### config.mk
export PLATFORM = ihp-sg13g2
export DESIGN_NAME = xex_block_bridge
export DESIGN_NICKNAME = d
export VERILOG_FILES = /design/src/rtl/xex_bridge_pkg.sv /design/src/rtl/xex_block_fifo.sv /design/src/rtl/xex_block_bridge.sv
export SDC_FILE = /design/constraint.sdc
export NUM_CORES = 1
export LEC_CHECK = 0
export BUFFER_PORTS_ARGS = -buffer_cell sg13g2_buf_4
export CAP_MARGIN = 10
export CORE_ASPECT_RATIO = 1.4
export CORE_MARGIN = 24
export CORE_UTILIZATION = 35
export DETAILED_ROUTE_END_ITERATION = 16
export PLACE_DENSITY = 0.58
export SYNTH_ARGS = -nofsm -noshare
export SYNTH_HDL_FRONTEND = slang
export SYNTH_SLANG_ARGS = --single-unit
### constraint.sdc
create_clock -name clk -period 1.86 [get_ports clk]
set_input_delay 0.372 -clock clk [delete_from_list [all_inputs] [get_ports clk]]
set_output_delay 0.372 -clock clk [all_outputs]
set_load 0.05 [all_outputs]
### src/rtl/xex_bridge_pkg.sv
// Shared types and constants for the xexaes256 block bridge.
// Provides engine mode encodings, block/word types, the word count per
// block and a byte-reversal helper used when XEX_BYTE_SWAP_EN is defined.
package xex_bridge_pkg;

    localparam logic [1:0] MODE_IDLE = 2'b00;
    localparam logic [1:0] MODE_ENC  = 2'b10;
    localparam logic [1:0] MODE_DEC  = 2'b11;

    localparam int WORDS_PER_BLOCK = 4;

    typedef logic [127:0] block_t;
    typedef logic [31:0]  word_t;

    // Little-endian bus word to big-endian engine word (and back).
    function automatic word_t byte_swap(input word_t w);
        return {w[7:0], w[15:8], w[23:16], w[31:24]};
    endfunction

endpackage

### src/rtl/xex_block_fifo.sv
// Result FIFO for the block bridge: DEPTH entries of 128-bit blocks.
// Ports:
//   clk, n_rst    clock, asynchronous active-low reset (pointers/count)
//   wr_en/wr_data push one block
//   rd_en         pop the head block (caller guarantees non-empty)
//   rd_data       head block, combinational read
//   count         current occupancy, 0..DEPTH
module xex_block_fifo
    import xex_bridge_pkg::*;
#(
    parameter int DEPTH = 4,
    parameter int CNT_W = 3
) (
    input  logic             clk,
    input  logic             n_rst,
    input  logic             wr_en,
    input  block_t           wr_data,
    input  logic             rd_en,
    output block_t           rd_data,
    output logic [CNT_W-1:0] count
);

    localparam int PTR_W = $clog2(DEPTH);

    logic [PTR_W-1:0] wr_ptr_q, wr_ptr_d;
    logic [PTR_W-1:0] rd_ptr_q, rd_ptr_d;
    logic [CNT_W-1:0] count_q, count_d;
    block_t           mem_q [DEPTH];

    always_comb begin
        wr_ptr_d = wr_ptr_q;
        rd_ptr_d = rd_ptr_q;
        count_d  = count_q;
        if (wr_en) wr_ptr_d = wr_ptr_q + PTR_W'(1);
        if (rd_en) rd_ptr_d = rd_ptr_q + PTR_W'(1);
        case ({wr_en, rd_en})
            2'b10:   count_d = count_q + CNT_W'(1);
            2'b01:   count_d = count_q - CNT_W'(1);
            default: count_d = count_q;
        endcase
    end

    always_ff @(posedge clk or negedge n_rst) begin
        if (!n_rst) begin
            wr_ptr_q <= '0;
            rd_ptr_q <= '0;
            count_q  <= '0;
        end else begin
            wr_ptr_q <= wr_ptr_d;
            rd_ptr_q <= rd_ptr_d;
            count_q  <= count_d;
        end
    end

    // Storage needs no reset: occupancy alone decides what is valid.
    always_ff @(posedge clk) begin
        if (wr_en) mem_q[wr_ptr_q] <= wr_data;
    end

    assign rd_data = mem_q[rd_ptr_q];
    assign count   = count_q;

    // Credit-based issue upstream makes these unreachable.
    a_no_overflow : assert property (@(posedge clk) disable iff (!n_rst)
        !(wr_en && !rd_en && count_q == CNT_W'(DEPTH)));
    a_no_underflow : assert property (@(posedge clk) disable iff (!n_rst)
        !(rd_en && count_q == '0));

endmodule

### src/rtl/xex_block_bridge.sv
// Word-level bridge between the 32-bit bus controller and the xexaes256
// engine. Packs four write words (MSB-first) into a 128-bit block, issues it
// with credit so results are never dropped, buffers results and returns them
// as four MSB-first read words.
// Ports:
//   clk, n_rst                 clock, asynchronous active-low reset
//   cfg_mode                   requested engine mode, sampled only when idle
//   wr_valid/wr_ready/wr_data  write word stream
//   rd_valid/rd_ready/rd_data  read word stream
//   eng_*                      engine block handshake, mode and results
//   idle                       nothing partial, in flight or buffered
//   err_unexp                  sticky: result arrived with nothing in flight
// Build option: XEX_BYTE_SWAP_EN byte-reverses every word on ingress/egress.
//
// state    | meaning
// ST_FILL  | collecting write words into the block register
// ST_ISSUE | block complete, offered to engine once credit is available
module xex_block_bridge
    import xex_bridge_pkg::*;
#(
    parameter int OUT_DEPTH = 4,
    parameter int CNT_W     = 3
) (
    input  logic         clk,
    input  logic         n_rst,
    input  logic [1:0]   cfg_mode,
    input  logic         wr_valid,
    output logic         wr_ready,
    input  logic [31:0]  wr_data,
    output logic         rd_valid,
    input  logic         rd_ready,
    output logic [31:0]  rd_data,
    output logic         eng_in_rdy,
    output logic [127:0] eng_data_in,
    output logic [1:0]   eng_mode,
    input  logic         eng_busy,
    input  logic         eng_out_rdy,
    input  logic [127:0] eng_data_out,
    output logic         idle,
    output logic         err_unexp
);

    typedef enum logic {ST_FILL = 1'b0, ST_ISSUE = 1'b1} state_t;

    localparam logic [CNT_W:0] DEPTH_C  = (CNT_W+1)'(OUT_DEPTH);
    localparam logic [1:0]     LAST_IDX = 2'(WORDS_PER_BLOCK - 1);

    state_t           state_q, state_d;
    logic [1:0]       word_idx_q, word_idx_d;
    logic [1:0]       rd_idx_q, rd_idx_d;
    block_t           block_q, block_d;
    logic [CNT_W-1:0] inflight_q, inflight_d;
    logic [CNT_W-1:0] fifo_count, fifo_count_d;
    logic [1:0]       eng_mode_q, eng_mode_d;
    logic             wr_ready_q, wr_ready_d;
    logic             eng_in_rdy_q, eng_in_rdy_d;
    logic             idle_q, idle_d;
    logic             err_q, err_d;

    word_t  wr_word, head_word;
    block_t fifo_head;
    logic   wr_fire, eng_accept, res_valid, rd_fire, pop;

`ifdef XEX_BYTE_SWAP_EN
    assign wr_word = byte_swap(wr_data);
    assign rd_data = byte_swap(head_word);
`else
    assign wr_word = wr_data;
    assign rd_data = head_word;
`endif

    assign wr_fire    = wr_valid && wr_ready_q;
    assign eng_accept = eng_in_rdy_q && !eng_busy;
    // A result with nothing in flight is flagged and discarded.
    assign res_valid  = eng_out_rdy && (inflight_q != '0);
    assign rd_valid   = (fifo_count != '0);
    assign rd_fire    = rd_valid && rd_ready;
    assign pop        = rd_fire && (rd_idx_q == LAST_IDX);

    xex_block_fifo #(
        .DEPTH (OUT_DEPTH),
        .CNT_W (CNT_W)
    ) u_fifo (
        .clk     (clk),
        .n_rst   (n_rst),
        .wr_en   (res_valid),
        .wr_data (eng_data_out),
        .rd_en   (pop),
        .rd_data (fifo_head),
        .count   (fifo_count)
    );

    always_comb begin
        case (rd_idx_q)
            2'd0:    head_word = fifo_head[127:96];
            2'd1:    head_word = fifo_head[95:64];
            2'd2:    head_word = fifo_head[63:32];
            default: head_word = fifo_head[31:0];
        endcase
    end

    always_comb begin
        state_d    = state_q;
        word_idx_d = word_idx_q;
        block_d    = block_q;
        case (state_q)
            ST_FILL: begin
                if (wr_fire) begin
                    case (word_idx_q)
                        2'd0:    block_d[127:96] = wr_word;
                        2'd1:    block_d[95:64]  = wr_word;
                        2'd2:    block_d[63:32]  = wr_word;
                        default: block_d[31:0]   = wr_word;
                    endcase
                    if (word_idx_q == LAST_IDX) begin
                        word_idx_d = '0;
                        state_d    = ST_ISSUE;
                    end else begin
                        word_idx_d = word_idx_q + 2'd1;
                    end
                end
            end
            ST_ISSUE: begin
                if (eng_accept) state_d = ST_FILL;
            end
            default: state_d = ST_FILL;
        endcase

        inflight_d = inflight_q;
        case ({eng_accept, res_valid})
            2'b10:   inflight_d = inflight_q + CNT_W'(1);
            2'b01:   inflight_d = inflight_q - CNT_W'(1);
            default: inflight_d = inflight_q;
        endcase

        fifo_count_d = fifo_count;
        case ({res_valid, pop})
            2'b10:   fifo_count_d = fifo_count + CNT_W'(1);
            2'b01:   fifo_count_d = fifo_count - CNT_W'(1);
            default: fifo_count_d = fifo_count;
        endcase

        rd_idx_d = rd_fire ? rd_idx_q + 2'd1 : rd_idx_q;
        err_d    = err_q || (eng_out_rdy && inflight_q == '0);

        // Outputs are registered from next-state values so credit seen by
        // the engine already accounts for this cycle's accept/result/pop.
        wr_ready_d   = (state_d == ST_FILL);
        eng_in_rdy_d = (state_d == ST_ISSUE) &&
                       (({1'b0, fifo_count_d} + {1'b0, inflight_d}) < DEPTH_C);
        idle_d       = (state_d == ST_FILL) && (word_idx_d == '0) &&
                       (inflight_d == '0) && (fifo_count_d == '0);
        eng_mode_d   = idle_q ? cfg_mode : eng_mode_q;
    end

    always_ff @(posedge clk or negedge n_rst) begin
        if (!n_rst) begin
            state_q      <= ST_FILL;
            word_idx_q   <= '0;
            rd_idx_q     <= '0;
            block_q      <= '0;
            inflight_q   <= '0;
            eng_mode_q   <= MODE_IDLE;
            wr_ready_q   <= 1'b0;
            eng_in_rdy_q <= 1'b0;
            idle_q       <= 1'b1;
            err_q        <= 1'b0;
        end else begin
            state_q      <= state_d;
            word_idx_q   <= word_idx_d;
            rd_idx_q     <= rd_idx_d;
            block_q      <= block_d;
            inflight_q   <= inflight_d;
            eng_mode_q   <= eng_mode_d;
            wr_ready_q   <= wr_ready_d;
            eng_in_rdy_q <= eng_in_rdy_d;
            idle_q       <= idle_d;
            err_q        <= err_d;
        end
    end

    assign wr_ready    = wr_ready_q;
    assign eng_in_rdy  = eng_in_rdy_q;
    assign eng_data_in = block_q;
    assign eng_mode    = eng_mode_q;
    assign idle        = idle_q;
    assign err_unexp   = err_q;

endmodule

# == After elaboration in Yosys (flattened, before gate mapping) ==
# Memory sizes are Yosys's and may differ from the RTL's.
# Index checks and enable logic that the tools add are counted.
# totals
ff_bits,149
mem_count,1
output_inout_bits,167
mem_bits_rw,512
input_bits,168
word_cells,77
# memory_table
memory,depth,width,rd,rd_clocked_by_memory_dff,wr,line_no,text
u_fifo.mem_q,4,128,1,0,1,xex_block_fifo.sv:28,block_t mem_q [DEPTH];
# classes
bitwise_logic,3
eq_ne,10
order_cmp,1
addsub,9
mux,12
n_reduce_logical,25
# ops
op,n
case mux 32 bit (3 select lines),1
"equality test 2 bit, second input constant",6
case mux 3 bit (2 select lines),2
AND reduction 3 bit,4
logical AND 1 bit,10
logical NOT 3 bit,3
"adder 2 x 1 -> 2 bit, second input constant",4
"equality test 2 x 1 -> 1 bit, second input constant",4
"adder 3 x 1 -> 3 bit, second input constant",2
logical NOT 2 bit,3
2-to-1 mux 2 bit,3
nonzero test 3 bit,2
"subtractor 3 x 1 -> 3 bit, second input constant",2
2-to-1 mux 1 bit,5
adder 3 x 3 -> 4 bit,1
"less-than comparator 4 x 3 -> 1 bit, second input constant",1
inverter 1 bit,3
OR reduction 3 bit,1
case mux 1 bit (2 select lines),1
logical NOT 1 bit,1
logical OR 1 bit,1

# == Longest topological paths before layout ==
# Gate-level depths: netlist of the first run.
# depth
word_depth,8
depth_mapped,10
ltp_nobuf,7

# == By module ==
# Synthesis of the first run repeated with hierarchy kept, for this count alone.
# unflattened
hier_cells,1679
hier_area_um2,54027.4
# modules_own_cells
module,n_inst,area_each_um2,cells_per_inst
xex_block_fifo,1,42480.5,1275
xex_block_bridge,1,11546.8,404

# == Worst setup path before layout of the first run ==
# OpenSTA, ideal clock, no wires.
# synth_path
path_kind,register to output
from,register u_fifo.rd_ptr_q[0]
to,output port rd_data[10]
path_slack_ns,0.268
stages_incl_launch_ff,5
t_arrival_ns,1.220
path_cell_list,dfrbpq_1 buf_4 buf_1 mux4_1 mux4_1
# synth_via
elab_chain_len,2
# synth_rtl
item,line_no,text
start: declaration,xex_block_fifo.sv:26,"logic [PTR_W-1:0] rd_ptr_q, rd_ptr_d;"
start signal: assignment,xex_block_fifo.sv:50,rd_ptr_q <= rd_ptr_d;
memory read (4 x 128 bit),n/a,
case mux 32 bit (3 select lines),xex_block_bridge.sv:94,case (rd_idx_q)
end: declaration,xex_block_bridge.sv:32,"output logic [31:0] rd_data,"
# No other way between the ends.

# == Worst setup path after layout of the first run ==
# layout_path
from,register u_fifo.rd_ptr_q[0]
to,output port rd_data[28]
# The elaborated chain is that of the path after synthesis.

==> qor.csv, run 1 <==
stage;metric;value;unit
status;status;finished, violations left;
status;violations;fanout limit;
floorplanning;start_util;0.3529;
detailed_routing;wl_metal3;47760;µm
sta;hold_violations;0;
yosys;netlist_instances;1682;
sta;slew_violations;0;
cts;clock-sinks;661;
detailed_routing;wl_metal4;532;µm
yosys;synth.avg_cell_area;31.55;µm²
critical_path;crit_chain;buf_2, buf_16, buf_16, mux4_1, mux4_1, buf_8;
critical_path;cp_top_family;multiplexers;
critical_path;path_class;register to primary output;
pwr;ir_drop;16.81;mV
grt;overflow;0;
cts;cts_root_buf;buf_16;
finish;fin_util;0.4538;
floorplanning;pin_count;335;
finish;area_growth;28.60;%
detailed_routing;drcViolationCount;0;
grt;groute.usage.overall;0.07284;
detailed_routing;ant_nets;0;
cts;cts.path.max_buffers;3;
critical_path;slowest_delay;0.28;ns
critical_path;crit_required;1.49;ns
placement;gp_congestion;0.5868;
min_path;hp-class;primary input to register;
cts;clk_pin_slew;0.02;ns
finish;final_area;68240;µm²
pwr;powerDensity;991.2;nW/µm²
finish;nets;2906;
yosys;synthDistinctLibCells;34;
grt;grt_pass1_wl;158000;µm
sta;hold_slack;0.2250;ns
job;max_cap_violations;0;
finish;final_common_cell;dfrbpq_1;
placement;place_area;61870;µm²
sta;tightest_slew;0.2998;ns
finish;drive_above_1_share;0.2164;
yosys;yosysWarnings;1;
sta;worst_slack;0.03481;ns
yosys;ys_seq_elements;661;
sta;drv_fanout;1;
placement;numPortBuffers;334;
placement;pre_cts_ws;0.1944;ns
sta;fin_skew;0.007246;ns
detailed_routing;wl_per_cell;39.30;µm
sta;fmaxAchievable;0.5479;GHz
critical_path;cp_slowest_cell;mux4_1;
detailed_routing;first_iter_violations;550;
yosys;syn_area;53060;µm²
cts;cts_tree;done;
floorplanning;rows;121;
floorplanning;die-width;377.1;µm
detailed_routing;dr_total_vias;16470;
grt;antenna_found_initial;0;
finish;nFillCells;8180;
finish;final_cell_mix;dfrbpq_1 (658), mux2_1 (645), tiehi (512);
sta;rsz0062_at_grt;yes;
cts;htree_levels;4;
pwr;leakagePower;5748;nW
sta;setup_viol;0;
floorplanning;core-area;150400;µm²
grt;grt_max_degree;17;
cts;cts_buffers;100;
cts;clock_latency;0.35;ns
floorplanning;die_area;191800;µm²
critical_path;cp-end-kind;primary output;
floorplanning;die_y;508.7;µm
detailed_routing;routed_wirelength;108100;µm
sta;timing.slew.headroom;0.8805;
yosys;yosysSeqAreaShare;0.6102;
detailed_routing;vias_per_cell;5.989;
sta;final_min_period_over_clock_period;0.9813;
detailed_routing;drt_first_pass_iters;4;
critical_path;crit_arrival;1.45;ns
cts;holdBufCountCts;0;
detailed_routing;metal2Wirelength;59790;µm
finish;diodes;0;
placement;dp_hpwl;84620;µm
critical_path;start_kind;register;
floorplanning;tap_cells;0;
critical_path;path_max_fanout;8;
sta;post-route-min-period;1.825;ns
critical_path;cp_num_buf_inv;4;
grt;grt_pass1_vias;18780;
cell usage after synthesis, drive strengths merged:
library cell	instances	share of area
nand2	7	0.00096
a221oi	2	0.00055
dfrbpq	661	0.61
nand3b	1	0.00024
or3	1	0.00024
nor4	3	0.0010
inv	11	0.0012
xnor2	7	0.0019
tiehi	1	0.00014
mux4	160	0.11
buf	131	0.039
a21o	2	0.00048
nor3	7	0.0013
mux2	645	0.22
a22oi	2	0.00041
nand2b	5	0.00085
o21ai	6	0.0010
and2	4	0.00072
nor2b	3	0.00051
nor2	8	0.0013
nand3	7	0.0012
and3	2	0.00048
a21oi	4	0.00068
nand4	1	0.00021
xor2	1	0.00027
power breakdown:
group	total (mW)	switching, mW	internal (mW)
registers	31.4	2.57	28.8
logic	23.0	10.1	12.9
clock network	13.2	4.36	8.85
total	67.6	17.1	50.6
kinds of logic (layout without fill, tap and decap cells):
| family | count (synthesis) | after routing | synth area share |
|---|---|---|---|
| AO/OA/AOI/OAI | 16 | 16 | 0.003144 |
| flip-flops | 661 | 661 | 0.6102 |
| XOR/XNOR | 8 | 8 | 0.002188 |
| multiplexers | 805 | 805 | 0.3354 |
| buffers and inverters | 142 | 699 | 0.03980 |
| other | 1 | 512 | 0.0001368 |
| AND/OR/NAND/NOR | 49 | 49 | 0.009061 |
routing by layer:
metal / part of all wire / GRT usage / up-vias
Metal3: 0.44 / 0.1171 / 73
Metal5: 0 / 0 / -
Metal1: - / - / 8630
Metal4: 0.0049 / 0 / 0
Metal2: 0.55 / 0.1802 / 7766
worst paths after layout:
path | from | end | slack (ns) | depth (start not counted)
worst max register to register | inflight_q[1] | u_fifo.mem_q[1][65] | 0.35 | 7
worst min-delay path | cfg_mode[0] | eng_mode[0] | 0.23 | 2
min in group asynchronous | n_rst | eng_data_in[59] | 0.25 | 1
max in group asynchronous | n_rst | u_fifo.rd_ptr_q[1] | 1.00 | 3
worst min register to register | err_unexp | err_unexp | 0.29 | 1
worst max-delay path | u_fifo.rd_ptr_q[0] | rd_data[28] | 0.03 | 6
flip-flops by register name (all words and copies together) (netlist names):
name and flops:
u_fifo.count 3, idle 1, word_idx_q 2, eng_in_rdy 1, u_fifo.rd_ptr_q 2, rd_idx_q 2, u_fifo.wr_ptr_q 2, u_fifo.mem_q 512
err_unexp 1, wr_ready 1, state_q 1, eng_data_in 128, eng_mode 2, inflight_q 3
worst reg2reg max path, stage by stage (launching register included):
cell      delay, ns
dfrbpq_1       0.22
nor3_2         0.18
nor2_2         0.11
nand3b_1       0.07
buf_4          0.14
buf_4          0.17
buf_1          0.28
mux2_1         0.22
area by class of cell:
type | instances | area [µm²] | area share
multi-input cells | 878 | 18560 | 0.2720
inverters | 11 | 63.50 | 0.0009306
tie cells | 512 | 3716 | 0.05445
flip-flops and latches | 661 | 32390 | 0.4746
repair buffers | 574 | 8361 | 0.1225
clock buffers | 114 | 5149 | 0.07546
timing repair:
item / in CTS / in global routing
hold endpoints to repair: 0 / 0
setup endpoints to repair: 32 / 31
pin swaps: 0 / 0
setup buffers: 6 / 3
resized for setup: 100 / 16
per-stage QoR:
stage,TNS [ns],cells,total power [mW]
after floorplan,0,2193,46.07
after global routing,-2.653,2750,70.24
after CTS,-1.250,2748,67.89
after detailed placement,0,2628,53.19
after global placement,0,2628,52.85
final,0,2750,67.64
Note: power is estimated with default switching activity, not from simulation.
==> run 2, diff against run 1 <==
--- a/config.mk
+++ b/config.mk
@@ -5,9 +5,10 @@
 export SDC_FILE = /design/constraint.sdc
 export NUM_CORES = 1
 export LEC_CHECK = 0
+export ABC_AREA = 1
 export BUFFER_PORTS_ARGS = -buffer_cell sg13g2_buf_4
 export CAP_MARGIN = 10
-export CORE_ASPECT_RATIO = 1.4
+export CORE_ASPECT_RATIO = 0.75
 export CORE_MARGIN = 24
 export CORE_UTILIZATION = 35
 export DETAILED_ROUTE_END_ITERATION = 16
==> qor.csv, run 2 <==
stage;metric;value;unit
detailed_routing;wl_per_cell;29.10;µm
pwr;leakagePower;5690;nW
grt;overflow;0;
critical_path;crit_arrival;1.56;ns
floorplanning;tap_cells;0;
placement;gp_congestion;0.4857;
detailed_routing;vias_per_cell;5.488;
finish;final_common_cell;o21ai_1;
sta;tightest_slew;0.3563;ns
finish;nets;4747;
cts;holdBufCountCts;0;
floorplanning;die_area;199100;µm²
yosys;yosys.cell_count.top_type;o21ai_1;
detailed_routing;drt_first_pass_iters;5;
grt;antenna_found_initial;0;
critical_path;r2r-start;rd_idx_q[0];
finish;diodes;0;
detailed_routing;dr_total_vias;25200;
yosys;ys_top_cells_by_area;dfrbpq_1 (58%), o21ai_1 (13%), nand2_1 (8.8%);
finish;fin_util;0.4685;
yosys;synth_common_cells;o21ai_1 (774), nand2_1 (671), dfrbpq_1 (661), inv_1 (311), a21oi_1 (260);
sta;worst_slack;-0.07413;ns
finish;largest_reg_flops;512;
floorplanning;rows;90;
sta;setup_viol;29;
critical_path;cp_common_cell;buf_16;
critical_path;start_kind;register;
detailed_routing;drcViolationCount;0;
cts;htree_levels;4;
placement;numPortBuffers;334;
floorplanning;die_y;392.5;µm
min_path;holdPathEnd;eng_mode[1];
critical_path;reg2reg_depth;12;
critical_path;cp_slowest_cell;or4_1;
min_path;hp-class;primary input to register;
yosys;yosysTopAreaCellShare;0.5848;
cts;cts_tree;done;
yosys;synthDistinctLibCells;24;
cts;clk_pin_slew;0.02;ns
pwr;ir_drop;75.53;mV
floorplanning;pin_count;335;
detailed_routing;ant_nets;0;
yosys;synth_flop_cell;dfrbpq_1;
finish;final_area;73140;µm²
floorplanning;die-width;507.3;µm
detailed_routing;first_iter_violations;1099;
finish;top_register;u_fifo.mem_q;
placement;dp_cells;4470;
sta;final_min_period_over_clock_period;1.040;
detailed_routing;routed_wirelength;133600;µm
pwr;powerDensity;925.0;nW/µm²
placement;place_area;65780;µm²
sta;drv_fanout;1;
critical_path;path_max_fanout;6;
job;max_cap_violations;0;
cts;cts_root_buf;buf_16;
cts;cts_buffers;100;
sta;fmaxAchievable;0.5170;GHz
sta;fin_skew;0.009352;ns
yosys;yosysWarnings;1;
pwr;finalPower;67.66;mW
critical_path;path_class;register to primary output;
yosys;synth_top_area_cell;dfrbpq_1;
finish;final_cell_mix;o21ai_1 (774), nand2_1 (670), dfrbpq_1 (659);
cts;cts.path.max_buffers;3;
critical_path;crit_chain;inv_8, buf_16, buf_16, o21ai_1, a21oi_2, or4_1, buf_8;
sta;post-route-min-period;1.934;ns
sta;timing.slew.headroom;0.8579;
yosys;yosysSeqAreaShare;0.5848;
floorplanning;core-area;156100;µm²
critical_path;r2r_end;eng_in_rdy;
finish;drive_above_1_share;0.1692;
min_path;worstHoldPathCells;2;
floorplanning;start_util;0.3547;
sta;tns;-0.9612;ns
critical_path;ff2ff_setup_slack;0.22;ns
grt;grt_max_degree;17;
sta;hold_violations;0;
sta;slew_violations;0;
yosys;synth.avg_cell_area;16.30;µm²
cts;clock_latency;0.35;ns
cts;clock-sinks;661;
min_path;min-delay-start;cfg_mode[1];
yosys;ys_seq_elements;661;
finish;final_cells;4591;
grt;grt_pass1_vias;26450;
critical_path;slowest_delay;0.32;ns
finish;area_growth;32.09;%
yosys;syn_area;55370;µm²
critical_path;crit_required;1.49;ns
sta;rsz0062_at_grt;yes;
yosys;netlist_instances;3397;
status;violations;fanout limit, setup timing;
placement;dp_hpwl;106300;µm
status;status;finished, violations left;
grt;grt_pass1_wl;195500;µm
critical_path;cp-end-kind;primary output;
grt;groute.usage.overall;0.08509;
run 2: cell count changes after synthesis, moves of 50 or more:
cell / previous run / this run
nand3_1: 7 / 142
buf_2: 36 / 138
mux2_1: 645 / 2
nand2b_1: 5 / 256
buf_8: 57 / 7
inv_1: 9 / 311
mux4_1: 160 / 0
nand2_1: 7 / 671
a21oi_1: 4 / 260
o21ai_1: 6 / 774
run 2: area by class of cell:
type / instances / area, µm²
multi-input combinational: 2171 / 19140
sequential: 661 / 32390
fill: 9203 / 82970
inverter: 314 / 1745
timing repair buffer: 819 / 11010
clock buffer: 114 / 5149
tie: 512 / 3716
run 2: layer usage:
metal / wire length [µm] / part of all wire / vias to the layer above / global-route usage
Metal5: 2 / 0.000015 / - / 0
Metal2: 65220 / 0.49 / 11460 / 0.1841
Metal1: - / - / 13520 / -
Metal3: 67110 / 0.50 / 220 / 0.1580
Metal4: 1282 / 0.0096 / 2 / 0
run 2: cell families after synthesis:
group           count (synthesis)  synth area share
compound gates               1034            0.1694
xor+xnor                        6          0.001573
buf+inv                       564           0.07700
flops                         661            0.5848
mux                             2         0.0006553
other cells                     1         0.0001311
simple gates                 1129            0.1665
run 2: worst max-delay path by stage:
stage / start / endpoint / slack (ns) / cells past startpoint
2_1_floorplan: u_fifo.rd_ptr_q[0] / rd_data[11] / 0.42 / 9
3_3_place_gp: u_fifo.rd_ptr_q[0] / rd_data[22] / 0.04 / 9
3_5_place_dp: u_fifo.rd_ptr_q[0] / rd_data[4] / -0.03 / 10
4_1_cts: u_fifo.rd_ptr_q[0] / rd_data[16] / -0.15 / 8
5_1_grt: u_fifo.rd_ptr_q[0] / rd_data[4] / -0.21 / 8
6_report: u_fifo.rd_ptr_q[0] / rd_data[2] / -0.07 / 7
run 2: power breakdown:
group          switching [mW]  internal, mW
Sequential               2.20          28.1
Combinational            13.7          10.3
Clock                    4.48          8.85
run 2: critical path, delay by kind of cell, from the launching register on:
family                 cells  cell delay [ns]
AND/OR/NAND/NOR            1             0.32
AO/OA/AOI/OAI              2             0.31
flip-flops                 1             0.23
buffers and inverters      4             0.36
run 2: per-stage QoR:
step | hold slack [ns] | setup slack (ns)
finish | 0.2162 | -0.07413
global route | 0.1243 | -0.2145
CTS | 0.1284 | -0.1520
detailed placement | 0.2787 | -0.02567
global placement | 0.2745 | 0.04073
floorplan | 0.2655 | 0.4203
run 2: repair_timing:
action                                  CTS  global route
gates resized for setup                 246            74
endpoints found under the setup margin   32            34
setup buffers                             3            11
pin swaps                                71            50
hold endpoints to repair                  0             0
gates cloned                              0             0
==> run 3, diff against run 2 <==
--- a/config.mk
+++ b/config.mk
@@ -5,7 +5,6 @@
 export SDC_FILE = /design/constraint.sdc
 export NUM_CORES = 1
 export LEC_CHECK = 0
-export ABC_AREA = 1
 export BUFFER_PORTS_ARGS = -buffer_cell sg13g2_buf_4
 export CAP_MARGIN = 10
 export CORE_ASPECT_RATIO = 0.75
==> qor.csv, run 3 (synthesized netlist as in run 1, its figures left out) <==
stage;metric;value;unit
detailed_routing;metal2Wirelength;57930;µm
floorplanning;rows;88;
finish;largest_reg_flops;512;
detailed_routing;wl_metal3;50220;µm
pwr;finalPower;67.56;mW
critical_path;crit_chain;buf_8, buf_2, buf_16, mux4_1, mux4_1, buf_8;
sta;timing.slew.headroom;0.8798;
finish;regArea;32390;µm²
cts;clock_latency;0.35;ns
finish;fin_util;0.4548;
floorplanning;die_area;191700;µm²
critical_path;cp_slowest_cell;mux4_1;
placement;gp_congestion;0.5074;
finish;top_register;u_fifo.mem_q;
sta;worst_slack;0.02062;ns
critical_path;crit_arrival;1.47;ns
job;max_cap_violations;0;
critical_path;cp_top_family;multiplexers;
finish;diodes;0;
critical_path;reg2reg_depth;6;
status;violations;fanout limit;
detailed_routing;drcViolationCount;0;
detailed_routing;first_iter_violations;568;
grt;grt_max_degree;17;
finish;final_cell_mix;dfrbpq_1 (659), mux2_1 (645), tiehi (512);
sta;final_min_period_over_clock_period;0.9889;
pwr;leakagePower;5704;nW
critical_path;crit_cells;6;
detailed_routing;dr_total_vias;16510;
cts;htree_levels;4;
sta;rsz0062_at_grt;yes;
critical_path;start_kind;register;
critical_path;ff2ff_setup_slack;0.38;ns
floorplanning;tap_cells;0;
sta;drv_fanout;1;
cts;cts_buffers;100;
cts;clk_pin_slew;0.03;ns
grt;grt_pass1_wl;159300;µm
sta;setup_viol;0;
detailed_routing;routed_wirelength;109000;µm
detailed_routing;wl_per_cell;39.72;µm
sta;tightest_slew;0.3013;ns
grt;overflow;0;
finish;nets;2900;
min_path;hp-class;primary input to register;
pwr;powerDensity;993.9;nW/µm²
floorplanning;start_util;0.3551;
detailed_routing;drt_first_pass_iters;4;
detailed_routing;wl_metal4;840;µm
critical_path;crit_required;1.49;ns
pwr;ir_drop;25.58;mV
critical_path;slowest_delay;0.29;ns
sta;fin_skew;0.01050;ns
critical_path;cp_num_buf_inv;4;
placement;numPortBuffers;334;
cts;cts_root_buf;buf_16;
finish;nFillCells;8063;
placement;pre_cts_ws;0.1913;ns
finish;final_cells;2744;
placement;dp_hpwl;84250;µm
detailed_routing;vias_per_cell;6.015;
finish;area_growth;28.10;%
grt;grt_pass1_vias;18970;
detailed_routing;ant_nets;0;
cts;cts_tree;done;
floorplanning;die-width;497.6;µm
placement;dp_cells;2617;
sta;hold_violations;0;
critical_path;cp-end-kind;primary output;
finish;final_common_cell;dfrbpq_1;
floorplanning;die_y;385.2;µm
sta;fmaxAchievable;0.5437;GHz
critical_path;path_max_fanout;5;
status;status;finished, violations left;
sta;slew_violations;0;
floorplanning;pin_count;335;
finish;multi_input_area;18560;µm²
sta;post-route-min-period;1.839;ns
floorplanning;core-area;149400;µm²
min_path;worstHoldPathCells;2;
cts;cts.path.max_buffers;3;
cts;holdBufCountCts;0;
grt;groute.usage.overall;0.07308;
finish;drive_above_1_share;0.2117;
critical_path;path_class;register to primary output;
grt;antenna_found_initial;0;
cts;clock-sinks;661;
run 3: power by group:
group	switching, mW	internal, mW
Sequential	2.51	28.8
Combinational	10.2	12.8
Clock	4.42	8.85
Total	17.1	50.4
run 3: area by class of cell:
| type | count | area share |
|---|---|---|
| sequential | 661 | 0.4764 |
| timing repair buffer | 568 | 0.1192 |
| multi-input combinational | 878 | 0.2731 |
| inverter | 11 | 0.0009342 |
| tie | 512 | 0.05466 |
| clock buffer | 114 | 0.07575 |
run 3: timing repair:
item,in CTS,in global routing
setup buffers,5,8
endpoints found under the setup margin,31,32
gates resized for setup,74,20
run 3: per-stage QoR:
stage,TNS (ns),instance area [µm²],hold WS (ns)
3_5_place_dp,0,61790,0.2846
4_1_cts,-0.8842,67700,0.1312
2_1_floorplan,0,56770,0.2936
6_report,0,67980,0.2206
5_1_grt,-2.636,67980,0.1140
3_3_place_gp,0,61790,0.2852
run 3: path summary, 6_finish.rpt:
check                                   start          endpoint
min in group asynchronous               n_rst  eng_data_in[117]
setup reg to reg                      state_q   eng_data_in[82]
hold reg to reg                     err_unexp         err_unexp
setup / recovery           u_fifo.rd_ptr_q[0]       rd_data[25]
max in group asynchronous               n_rst   eng_data_in[79]
hold / removal                    cfg_mode[0]       eng_mode[0]
run 3: routing by layer:
layer   vias up  share of wire  GRT usage
Metal1     8577              -          -
Metal2     7847           0.53     0.1716
Metal3       81           0.46     0.1243
Metal4        0         0.0077  0.0009101
Metal5        -              0          0
